[src/rtl/decoder_s2.sv]
// WS2812 receive stage 2: validates low phases, assembles 24-bit GRB pixels,
// detects the latch gap and hands pixels downstream through one holding register.
module decoder_s2 #(
  parameter int TLOW_MIN       = 6,
  parameter int TLOW_MAX       = 100,
  parameter int TRES_CYCLES    = 1000,
  parameter int BITS_PER_PIXEL = 24,
  parameter int PIXIDX_W       = 12
) (
  input  logic                      i_clk,
  input  logic                      i_reset_n,
  input  logic                      i_decode_bit,
  input  logic                      i_valid,
  input  logic [9:0]                i_counter,
  input  logic                      i_rising,
  input  logic                      i_ready,
  output logic [BITS_PER_PIXEL-1:0] o_pixel,
  output logic                      o_pixel_valid,
  output logic [PIXIDX_W-1:0]       o_pixel_index,
  output logic                      o_frame_end,
  output logic                      o_error,
  output logic                      o_overrun
);

  localparam int CNT_W = $clog2(BITS_PER_PIXEL + 1);

  localparam logic [9:0] TLOW_MIN_C = 10'(TLOW_MIN);
  localparam logic [9:0] TLOW_MAX_C = 10'(TLOW_MAX);
  localparam logic [9:0] TRES_C     = 10'(TRES_CYCLES);
  localparam logic [CNT_W-1:0] BPP_C = CNT_W'(BITS_PER_PIXEL);

  typedef enum logic [1:0] {
    S_IDLE,
    S_BIT,
    S_ERR
  } state_e;

  state_e state_q, state_d;

  logic [BITS_PER_PIXEL-1:0] sr_q, sr_d;
  logic [CNT_W-1:0]          cnt_q, cnt_d;
  logic [PIXIDX_W-1:0]       idx_q, idx_d;

  logic [BITS_PER_PIXEL-1:0] pix_q, pix_d;
  logic [PIXIDX_W-1:0]       pix_idx_q, pix_idx_d;
  logic                      pix_vld_q, pix_vld_d;
  logic                      fe_q, fe_d;
  logic                      err_q, err_d;
  logic                      ovr_q, ovr_d;

  logic                      latch;
  logic                      low_ok;
  logic                      xfer;
  logic                      do_commit;
  logic                      end_frame;
  logic                      pix_done;
  logic [BITS_PER_PIXEL-1:0] shifted;
  logic [CNT_W-1:0]          cnt_inc;

  assign latch   = i_counter >= TRES_C;
  assign low_ok  = (i_counter >= TLOW_MIN_C) && (i_counter <= TLOW_MAX_C);
  assign xfer    = pix_vld_q & i_ready;
  assign shifted = {sr_q[BITS_PER_PIXEL-2:0], i_decode_bit};
  assign cnt_inc = cnt_q + 1'b1;

  always_comb begin
    state_d   = state_q;
    sr_d      = sr_q;
    cnt_d     = cnt_q;
    idx_d     = idx_q;
    pix_d     = pix_q;
    pix_idx_d = pix_idx_q;
    pix_vld_d = pix_vld_q;
    fe_d      = 1'b0;
    err_d     = 1'b0;
    ovr_d     = ovr_q;
    do_commit = 1'b0;
    end_frame = 1'b0;
    pix_done  = 1'b0;

    if (xfer) begin
      pix_vld_d = 1'b0;
    end

    unique case (state_q)
      S_IDLE: begin
        if (i_rising) begin
          state_d = S_BIT;
        end
      end
      S_BIT: begin
        // A rising edge wins over the latch gap; its low length is then illegal.
        if (i_rising) begin
          if (i_valid && low_ok) begin
            do_commit = 1'b1;
          end else begin
            err_d   = 1'b1;
            sr_d    = '0;
            cnt_d   = '0;
            state_d = S_ERR;
          end
        end else if (latch) begin
          do_commit = i_valid;
          end_frame = 1'b1;
        end
      end
      S_ERR: begin
        if (latch) begin
          fe_d    = 1'b1;
          idx_d   = '0;
          state_d = S_IDLE;
        end
      end
      default: begin
        state_d = S_IDLE;
      end
    endcase

    if (do_commit) begin
      if (cnt_inc == BPP_C) begin
        pix_done = 1'b1;
        sr_d     = '0;
        cnt_d    = '0;
        idx_d    = idx_q + 1'b1;
        if (!pix_vld_q || xfer) begin
          pix_d     = shifted;
          pix_idx_d = idx_q;
          pix_vld_d = 1'b1;
        end else begin
          ovr_d = 1'b1;
        end
      end else begin
        sr_d  = shifted;
        cnt_d = cnt_inc;
      end
    end

    if (end_frame) begin
      fe_d    = 1'b1;
      idx_d   = '0;
      sr_d    = '0;
      cnt_d   = '0;
      state_d = S_IDLE;
      if (!pix_done) begin
        err_d = 1'b1;
      end
    end
  end

  always_ff @(posedge i_clk) begin
    if (!i_reset_n) begin
      state_q   <= S_IDLE;
      sr_q      <= '0;
      cnt_q     <= '0;
      idx_q     <= '0;
      pix_q     <= '0;
      pix_idx_q <= '0;
      pix_vld_q <= 1'b0;
      fe_q      <= 1'b0;
      err_q     <= 1'b0;
      ovr_q     <= 1'b0;
    end else begin
      state_q   <= state_d;
      sr_q      <= sr_d;
      cnt_q     <= cnt_d;
      idx_q     <= idx_d;
      pix_q     <= pix_d;
      pix_idx_q <= pix_idx_d;
      pix_vld_q <= pix_vld_d;
      fe_q      <= fe_d;
      err_q     <= err_d;
      ovr_q     <= ovr_d;
    end
  end

  assign o_pixel       = pix_q;
  assign o_pixel_valid = pix_vld_q;
  assign o_pixel_index = pix_idx_q;
  assign o_frame_end   = fe_q;
  assign o_error       = err_q;
  assign o_overrun     = ovr_q;

endmodule

[config.mk]
export PLATFORM = ihp-sg13g2
export DESIGN_NAME = decoder_s2
export DESIGN_NICKNAME = d
export VERILOG_FILES = /design/src/rtl/decoder_s2.sv
export SDC_FILE = /design/constraint.sdc
export NUM_CORES = 1
export LEC_CHECK = 0
export ABC_AREA = 1
export BUFFER_PORTS_ARGS = -buffer_cell sg13g2_buf_2
export CAP_MARGIN = 25
export CORE_MARGIN = 20
export CORE_UTILIZATION = 57
export DETAILED_ROUTE_END_ITERATION = 12
export GPL_ROUTABILITY_DRIVEN = 0
export PLACE_DENSITY = 0.9
export SYNTH_ARGS = -nofsm -noshare
export SYNTH_HDL_FRONTEND = slang
export SYNTH_SLANG_ARGS = --single-unit
[constraint.sdc]
create_clock -name i_clk -period 1.9 [get_ports i_clk]
set_input_delay 0 -clock i_clk [delete_from_list [all_inputs] [get_ports i_clk]]
set_output_delay 0 -clock i_clk [all_outputs]
set_load 0.005 [all_outputs]
==> key figures, run 1 <==
Timing
  • Setup Skew: 2.780 ps
  • Fmax: 591.2 MHz
  • Slew Limit Fails: 0
  • Unrepaired setup endpoints after global routing: false
  • Final Hold Vio Count: 0
  • Minimum clock period: 1691 ps
  • Relative slew slack: 86.76%
  • Tightest Pin Transition: 332.0 ps
  • Final count of negative-setup-slack endpoints: 0
  • Period utilisation layout: 89.02%
  • Max-fanout violation count: 1
  • Setup_tns: 0 ps

Run
  • Max cap viols: 0

Yosys
  • Cell count after synthesis: 417
  • Post-Syn Area: 0.006706 mm2
  • Synth Area per Inst: 16.08 um2
  • Yosys reg bits: 82
  • Distinct cells, synth: 21
  • Yosys warns: 1
  • Sequential-to-total area share from yosys stat: 59.90%

Global route
  • Pin count of the biggest net entering global routing: 17
  • Initial antenna violation count: 0
  • Vias in the first global route: 3094
  • Total global routing overflow: 0
  • Total GRT Usage: 7.767%
  • First-pass GRT wire length: 19380 um

Placement
  • PortBufs: 55
  • Dpl hpwl: 9336 um

Worst setup path
  • Top Family by Delay on Critical Path: simple AND/OR/NAND/NOR gates
  • CP dominant cell by count: buf_2
  • Crit path arrival time: 1900 ps
  • Crit end category: flop
  • Slowest-stage cell, CP: nor3_2
  • Worst Setup Start Kind: flop
  • WP buf/inv: 3
  • Biggest cell delay along the critical path: 230 ps
  • Worst-path cell chain: nand2_2, nor2_2, nand3_1, nor3_2, nand2_1, buf_2, buf_1, buf_2, o21ai_1, a21oi_1
  • Critical Path RT: 2110 ps
  • Crit Path Max Fanout: 8
  • Setup Crit Path Kind: flop to flop

Clock network
  • Worst skew pair latency: 330 ps
  • Cts bufs inserted: 17
  • # Post-CTS Setup Buffers: 0
  • CTS Hold Bufs: 4
  • Clock tree sinks: 82
  • CTS H-tree depth: 4
  • Clock Tree Buf Depth: 2
  • CTS tree: built
  • Worst-path clk slew: 40 ps
  • Post_cts resized: 0
  • Clk root buf: buf_4

Worst hold path
  • Hold Path Class: input port to flop

Power and ir drop
  • Total power: 3554 uW
  • Power per Cell Area: 423.9 mW/mm2
  • Worst IR Drop VDD: 0.003613 V
  • Leak: 0.2088 uW

Floorplan
  • Core Rows: 27
  • Die W: 148.5 um
  • Die area: 0.02204 mm2
  • Initial core utilization: 60.84%
  • Core ar.: 0.01102 mm2
  • Tapcells: 0
  • Top-Level Pins: 56
  • Chip Height: 148.5 um

Run status
  • Failing checks: fanout limit
  • Outcome: complete, but fails checks

Route
  • DR DRC count: 0
  • Routed wl Metal4: 380 um
  • Via count: 3123
  • Antenna viol nets, final: 0
  • Final WL: 11990 um
  • Post-DR wirelength/cell: 20.11 um
  • Initial drt markers: 210
  • Vias per std cell: 5.240
  • DRT Pass-1 Iters: 4
  • Metal2 WL: 7274 um
  • Routed wl Metal3: 4334 um

Finish
  • Area delta synth->final: 25.03%
  • Share of cells above drive strength 1: 14.43%
  • Final net count: 600
  • ANT cells: 0
  • Multi-input logic area: 0.002159 mm2
  • FILL cells: 481
  • FF+latch area: 0.004017 mm2
worst paths after layout:
check	from	endpoint	slack [ps]	depth (start not counted)
max reg2reg	cnt_q[1]	o_pixel[18]	210	10
min reg2reg	o_pixel[5]	o_pixel[5]	280	2
max	cnt_q[1]	o_pixel[18]	210	10
min	i_counter[7]	o_frame_end	60	7
power by group:
part	switching (uW)	internal, uW	total [uW]
Combinational	73.4	30.5	104
Clock	450	656	1110
Sequential	3.04	2340	2340
Total	527	3030	3550
metrics by stage:
step	util [%]	worst slack [ps]	cell area, um2	instances	hold WS [ps]
after global routing	76.07	68.12	8384	596	72.49
after global placement	71.23	416.0	7851	561	195.9
after CTS	76.07	236.2	8384	596	42.02
final	76.07	208.6	8384	596	63.21
after floorplan	-	575.2	7294	498	113.9
after detailed placement	71.23	276.4	7851	561	194.8
metal layers:
| layer | track usage (%) | share of wire [%] | vias up |
|---|---|---|---|
| Metal1 | - | - | 1689 |
| Metal2 | 22.18 | 61 | 1360 |
| Metal3 | 10.25 | 36 | 74 |
| Metal4 | 0.1691 | 3.2 | 0 |
| Metal5 | 0 | 0 | - |
layout make-up:
| cell class | instances | area share [%] |
|---|---|---|
| repair buffers | 90 | 9.500 |
| clock buffers | 17 | 4.674 |
| inverters | 64 | 4.155 |
| multi-input cells | 247 | 25.75 |
| flip-flops and latches | 82 | 47.91 |
| tie cells | 82 | 7.098 |
| clock inverters | 14 | 0.9089 |
state kept, by name (all words and copies together), names as in the netlist:
| name | count |
|---|---|
| idx_q | 12 |
| cnt_q | 5 |
| o_overrun | 1 |
| o_pixel | 24 |
| o_error | 1 |
| o_pixel_index | 12 |
| o_frame_end | 1 |
| state_q | 2 |
| o_pixel_valid | 1 |
| sr_q | 23 |
worst register-to-register path, stage by stage, from the launching register on:
cell      delay (ps)
dfrbpq_1         210
nand2_2           90
nor2_2           100
nand3_1          190
nor3_2           230
nand2_1          150
buf_2            150
buf_1            150
buf_2            140
o21ai_1          100
a21oi_1           50
synthesized netlist by cell type:
cell type  count  area (um2)
nand4_1        1       10.89
nor3_2         2       32.66
buf_4          1       14.52
tiehi          1       7.258
nand2_1       50       362.9
o21ai_1       41       372.0
nor4_1         1       10.89
nand3_1       31       281.2
nor2b_1        4       36.29
nor2_2         3       32.66
a21oi_1       73       662.3
buf_1         22       159.7
nor3_1        12       108.9
a21oi_2        1       14.52
nor2_1        18       130.6
nor2b_2        1       12.70
nand2b_1       4       36.29
nand2_2        3       32.66
dfrbpq_1      82        4017
a22oi_1        2       21.70
inv_1         64       348.4
cell families after synthesis:
| kind of cell | count (synthesis) | synth area share (%) |
|---|---|---|
| other | 1 | 0.1082 |
| AOI/OAI and AO/OA | 117 | 15.96 |
| DFF | 82 | 59.90 |
| and+or+nand+nor | 130 | 16.23 |
| buffers and inverters | 87 | 7.792 |
cells in the final DEF (no fill, tap or decap), types with 12 or more instances in the layout:
| cell type | synthesis | final |
|---|---|---|
| dfrbpq_1 | 82 | 82 |
| tiehi | 1 | 82 |
| inv_1 | 64 | 78 |
| a21oi_1 | 73 | 73 |
| buf_2 | 0 | 59 |
| nand2_1 | 50 | 50 |
| o21ai_1 | 41 | 41 |
| nand3_1 | 31 | 31 |
| buf_1 | 22 | 27 |
| nor2_1 | 18 | 18 |
| buf_8 | 0 | 16 |
| nor3_1 | 12 | 12 |
(Power assumes the default switching activity.)
==> run 2, diff against run 1 <==
CORE_MARGIN = not set   (was 20)
CTS_CLUSTER_SIZE = 6   (was not set)
SLEW_MARGIN = 20   (was not set)
==> run 2 against run 1 <==
The flow still finishes with violations (fanout limit). Clock power barely moved. Clock skew rose by 1.8 ps. Total power rose by 0.28%. Wire length fell by 1.3%. Core utilization decreased by 2.5 points. Non-clock buffer count rose by 3. Combinational power is essentially flat. First-iteration DRC count grew 29%. Critical path depth decreased by 1. Sequential share of layout area down 0.14 points. Clock-buffer cell count is the same. Global-route usage is 0.50 points higher. Critical path type unchanged.
==> key figures, run 2 (synthesis gave the netlist of run 1 again) <==
Run status
  • Outcome: complete, but fails checks
  • Failing checks: fanout limit

Timing
  • Max-fanout violation count: 1
  • Final Hold Vio Count: 0
  • Setup Skew: 4.582 ps
  • Unrepaired setup endpoints after global routing: false
  • Tightest Pin Transition: 220.4 ps
  • Setup_tns: 0 ps
  • Minimum clock period: 1651 ps
  • Relative slew slack: 91.21%
  • Final count of negative-setup-slack endpoints: 0
  • Fmax: 605.7 MHz
  • Slew Limit Fails: 0
  • Period utilisation layout: 86.90%

Global route
  • Pin count of the biggest net entering global routing: 17
  • Total GRT Usage: 8.267%
  • Initial antenna violation count: 0
  • First-pass GRT wire length: 19160 um
  • Total global routing overflow: 0
  • Vias in the first global route: 3143

Finish
  • Largest register FFs: 24
  • Commonest non-fill, non-tap cells in the layout: 82 x dfrbpq_1, 82 x tiehi, 78 x inv_1, 73 x a21oi_1, 57 x buf_2
  • FILL cells: 526
  • Non-filler instance count after layout: 599
  • Share of cells above drive strength 1: 14.19%
  • Final net count: 603
  • Area delta synth->final: 25.41%
  • ANT cells: 0

Route
  • DR DRC count: 0
  • Initial drt markers: 271
  • Via count: 3197
  • Post-DR wirelength/cell: 19.75 um
  • Antenna viol nets, final: 0
  • Vias per std cell: 5.337
  • DRT Pass-1 Iters: 4
  • Final WL: 11830 um

Clock network
  • Cts bufs inserted: 17
  • Worst skew pair latency: 340 ps
  • Clk root buf: buf_4
  • Clock tree sinks: 82
  • Clock Tree Buf Depth: 2
  • Worst-path clk slew: 30 ps
  • CTS H-tree depth: 4
  • CTS tree: built

Worst setup path
  • Setup Crit Path Kind: flop to flop
  • Crit path arrival time: 1860 ps
  • Crit Path Max Fanout: 8
  • Worst Setup Start Kind: flop
  • R2R cell count: 9
  • Worst r2r src: cnt_q[1]
  • First element of the critical path: cnt_q[1]
  • Crit end category: flop
  • Critical Path RT: 2100 ps

Placement
  • PortBufs: 55
  • Dpl hpwl: 9128 um
  • Inst Count DP: 564

Worst hold path
  • Hold path depth: 7
  • Hold wc startpoint: i_counter[7]
  • Hold Path Class: input port to flop

Power and ir drop
  • Switching share of power: 15.04%
  • Internal: 3027 uW
  • Clk pwr share: 31.3%
  • Power per Cell Area: 423.8 mW/mm2
  • Net Sw Power: 536.1 uW
  • Comb pwr share: 2.9%
  • Leak: 0.2301 uW
  • Flop pwr share: 65.7%
  • Worst IR Drop VDD: 0.006267 V

Floorplan
  • Tapcells: 0
  • Core Rows: 28
  • Die area: 0.02058 mm2
  • Die W: 143.5 um
  • Top-Level Pins: 56
  • Chip Height: 143.5 um
  • Core ar.: 0.01143 mm2
  • Initial core utilization: 58.67%

Run
  • Max cap viols: 0
==> run 2: layout make-up <==
type                    instances  area [um2]  area share [%]
repair buffers                 93       821.9           9.773
tie cells                      82       595.1           7.077
flip-flops and latches         82        4017           47.77
multi-input cells             247        2159           25.67
clock buffers                  17       391.9           4.660
clock inverters                14       76.20          0.9061
inverters                      64       348.4           4.142
==> run 2: metrics by stage <==
stage	total power [uW]	setup slack (ps)	hold slack, ps	area, um2	utilization [%]
2_1_floorplan	2430	575.2	113.9	7294	-
3_3_place_gp	2457	450.0	205.4	7876	68.90
3_5_place_dp	2462	289.0	225.2	7876	68.90
4_1_cts	3576	262.8	64.14	8410	73.57
5_1_grt	3677	72.18	97.89	8410	73.57
6_report	3564	249.0	82.55	8410	73.57
==> run 2: power by group through the flow <==
stage / logic, uW / clock network (uW) / registers (uW)
finish: 105 / 1120 / 2340
CTS: 99.9 / 1130 / 2340
global placement: 90.2 / 0 / 2370
detailed placement: 94.0 / 0 / 2370
floorplan: 63.4 / 0 / 2370
global route: 119 / 1220 / 2340
==> run 2: timing repair <==
action / CTS / global route
gates resized for setup: 0 / 0
setup buffers: 0 / 0
hold buffers: 4 / 0
endpoints found under the hold margin: 10 / 0
==> run 2: layer usage <==
layer | vias to the layer above | global-route usage, % | wire length, um
Metal4 | 0 | 0.2498 | 408
Metal2 | 1405 | 23.17 | 6920
Metal5 | - | 0 | 0
Metal3 | 94 | 11.11 | 4505
Metal1 | 1698 | - | -
==> run 2: path summary, 6_finish.rpt <==
check	to	slack (ps)
setup / recovery	o_pixel[15]	250
hold / removal	o_frame_end	80
setup reg to reg	o_pixel[15]	250
hold reg to reg	o_pixel[6]	290
==> run 2: worst max-delay path: stages (launching register included) <==
cell	delay (ps)
dfrbpq_1	210
nand2_2	100
nor2_2	100
nand3_1	220
nor3_2	250
nand2_1	110
buf_2	140
buf_1	150
buf_1	150
a21oi_1	100
==> run 3, diff against run 2 <==
PLACE_DENSITY = 0.82   (was 0.9)
==> run 3 against run 2 <==
The flow still finishes with violations (fanout limit). Global-route usage shrank 0.16 points. Critical path depth is the same. Setup slack lost 1.1 ps. Combinational power is essentially flat.
==> key figures, run 3 (synthesis gave the netlist of run 1 again) <==
Global route
  • Total global routing overflow: 0
  • Vias in the first global route: 3085
  • Pin count of the biggest net entering global routing: 17
  • Initial antenna violation count: 0
  • First-pass GRT wire length: 18710 um
  • Total GRT Usage: 8.108%

Run status
  • Outcome: complete, but fails checks
  • Failing checks: fanout limit

Finish
  • ANT cells: 0
  • Area delta synth->final: 25.92%
  • Largest register FFs: 24
  • Share of cells above drive strength 1: 14.14%
  • Commonest non-fill, non-tap cells in the layout: 82 x dfrbpq_1, 82 x tiehi, 78 x inv_1, 73 x a21oi_1, 55 x buf_2
  • FILL cells: 526
  • Final net count: 605

Timing
  • Max-fanout violation count: 1
  • Final Hold Vio Count: 0
  • Slew Limit Fails: 0
  • Hold Worst Slack: 76.14 ps
  • Final count of negative-setup-slack endpoints: 0
  • Unrepaired setup endpoints after global routing: false
  • Setup Skew: 5.574 ps
  • Minimum clock period: 1652 ps
  • Fmax: 605.3 MHz
  • Tightest Pin Transition: 239.1 ps
  • Relative slew slack: 90.47%
  • Period utilisation layout: 86.95%
  • Setup_tns: 0 ps

Floorplan
  • Initial core utilization: 58.67%
  • Core Rows: 28
  • Chip Height: 143.5 um
  • Die W: 143.5 um
  • Die area: 0.02058 mm2
  • Top-Level Pins: 56
  • Core ar.: 0.01143 mm2
  • Tapcells: 0

Route
  • DRT Pass-1 Iters: 4
  • Initial drt markers: 241
  • Final WL: 11340 um
  • Antenna viol nets, final: 0
  • Vias per std cell: 5.108
  • DR DRC count: 0
  • Post-DR wirelength/cell: 18.87 um
  • Via count: 3070

Placement
  • PortBufs: 55
  • Dpl hpwl: 8769 um

Clock network
  • Worst-path clk slew: 40 ps
  • Cts bufs inserted: 17
  • Clock tree sinks: 82
  • # Post-CTS Setup Buffers: 0
  • Clk root buf: buf_4
  • Clock Tree Buf Depth: 2
  • CTS Hold Bufs: 5
  • Post_cts resized: 0
  • CTS tree: built
  • Worst skew pair latency: 340 ps
  • CTS H-tree depth: 4

Run
  • Max cap viols: 0

Worst hold path
  • Hold Path Class: input port to flop

Worst setup path
  • Crit end category: flop
  • Setup Crit Path Kind: flop to flop
  • Crit path arrival time: 1860 ps
  • Worst Setup Start Kind: flop
  • Critical Path RT: 2110 ps
  • Crit Path Max Fanout: 8

Power and ir drop
  • Leak: 0.2281 uW
  • Worst IR Drop VDD: 0.004172 V
  • Power per Cell Area: 421.3 mW/mm2
[run 3: critical path, stage by stage (launching register included)]
cell and delay [ps]:
dfrbpq_1 210, nand2_2 80, nor2_2 90, nand3_1 170, nor3_2 240, nand2_1 250, buf_4 150, buf_1 130
buf_1 110, a21oi_1 80
[run 3: cell type report]
type                            count  area (um2)  area share (%)
Multi-Input combinational cell    247        2159           25.57
Inverter                           64       348.4           4.125
Timing Repair Buffer               95       856.4           10.14
Tie cell                           82       595.1           7.048
Sequential cell                    82        4017           47.57
Clock buffer                       17       391.9           4.641
Clock inverter                     14       76.20          0.9024
[run 3: worst paths after layout]
kind         slack [ps]          to  depth (start not counted)    startpoint
max                 250  o_pixel[7]                          9      cnt_q[0]
min                  80  state_q[0]                          6  i_counter[5]
min reg2reg         290  o_pixel[9]                          2    o_pixel[9]
max reg2reg         250  o_pixel[7]                          9      cnt_q[0]
[run 3: per-layer routing]
layer	vias to the layer above	track usage (%)	part of all wire [%]	wire, um
Metal1	1697	-	-	-
Metal2	1322	21.76	57	6484
Metal3	51	11.83	41	4643
Metal4	0	0	1.9	214
Metal5	-	0	0	0
[run 3: stage by stage]
stage          setup WS, ps  util, %  std cells  power (uW)  cell area [um2]
2_1_floorplan         575.2        -        498        2430             7294
3_3_place_gp          352.7    69.06        565        2458             7894
3_5_place_dp          261.9    69.06        565        2461             7894
4_1_cts               238.1    73.87        601        3577             8444
5_1_grt               51.18    73.87        601        3675             8444
6_report              247.9    73.87        601        3558             8444
[run 3: power by group]
part	switching [uW]	internal [uW]
clock	455	657
combinational	72.2	31.1
sequential	2.55	2340
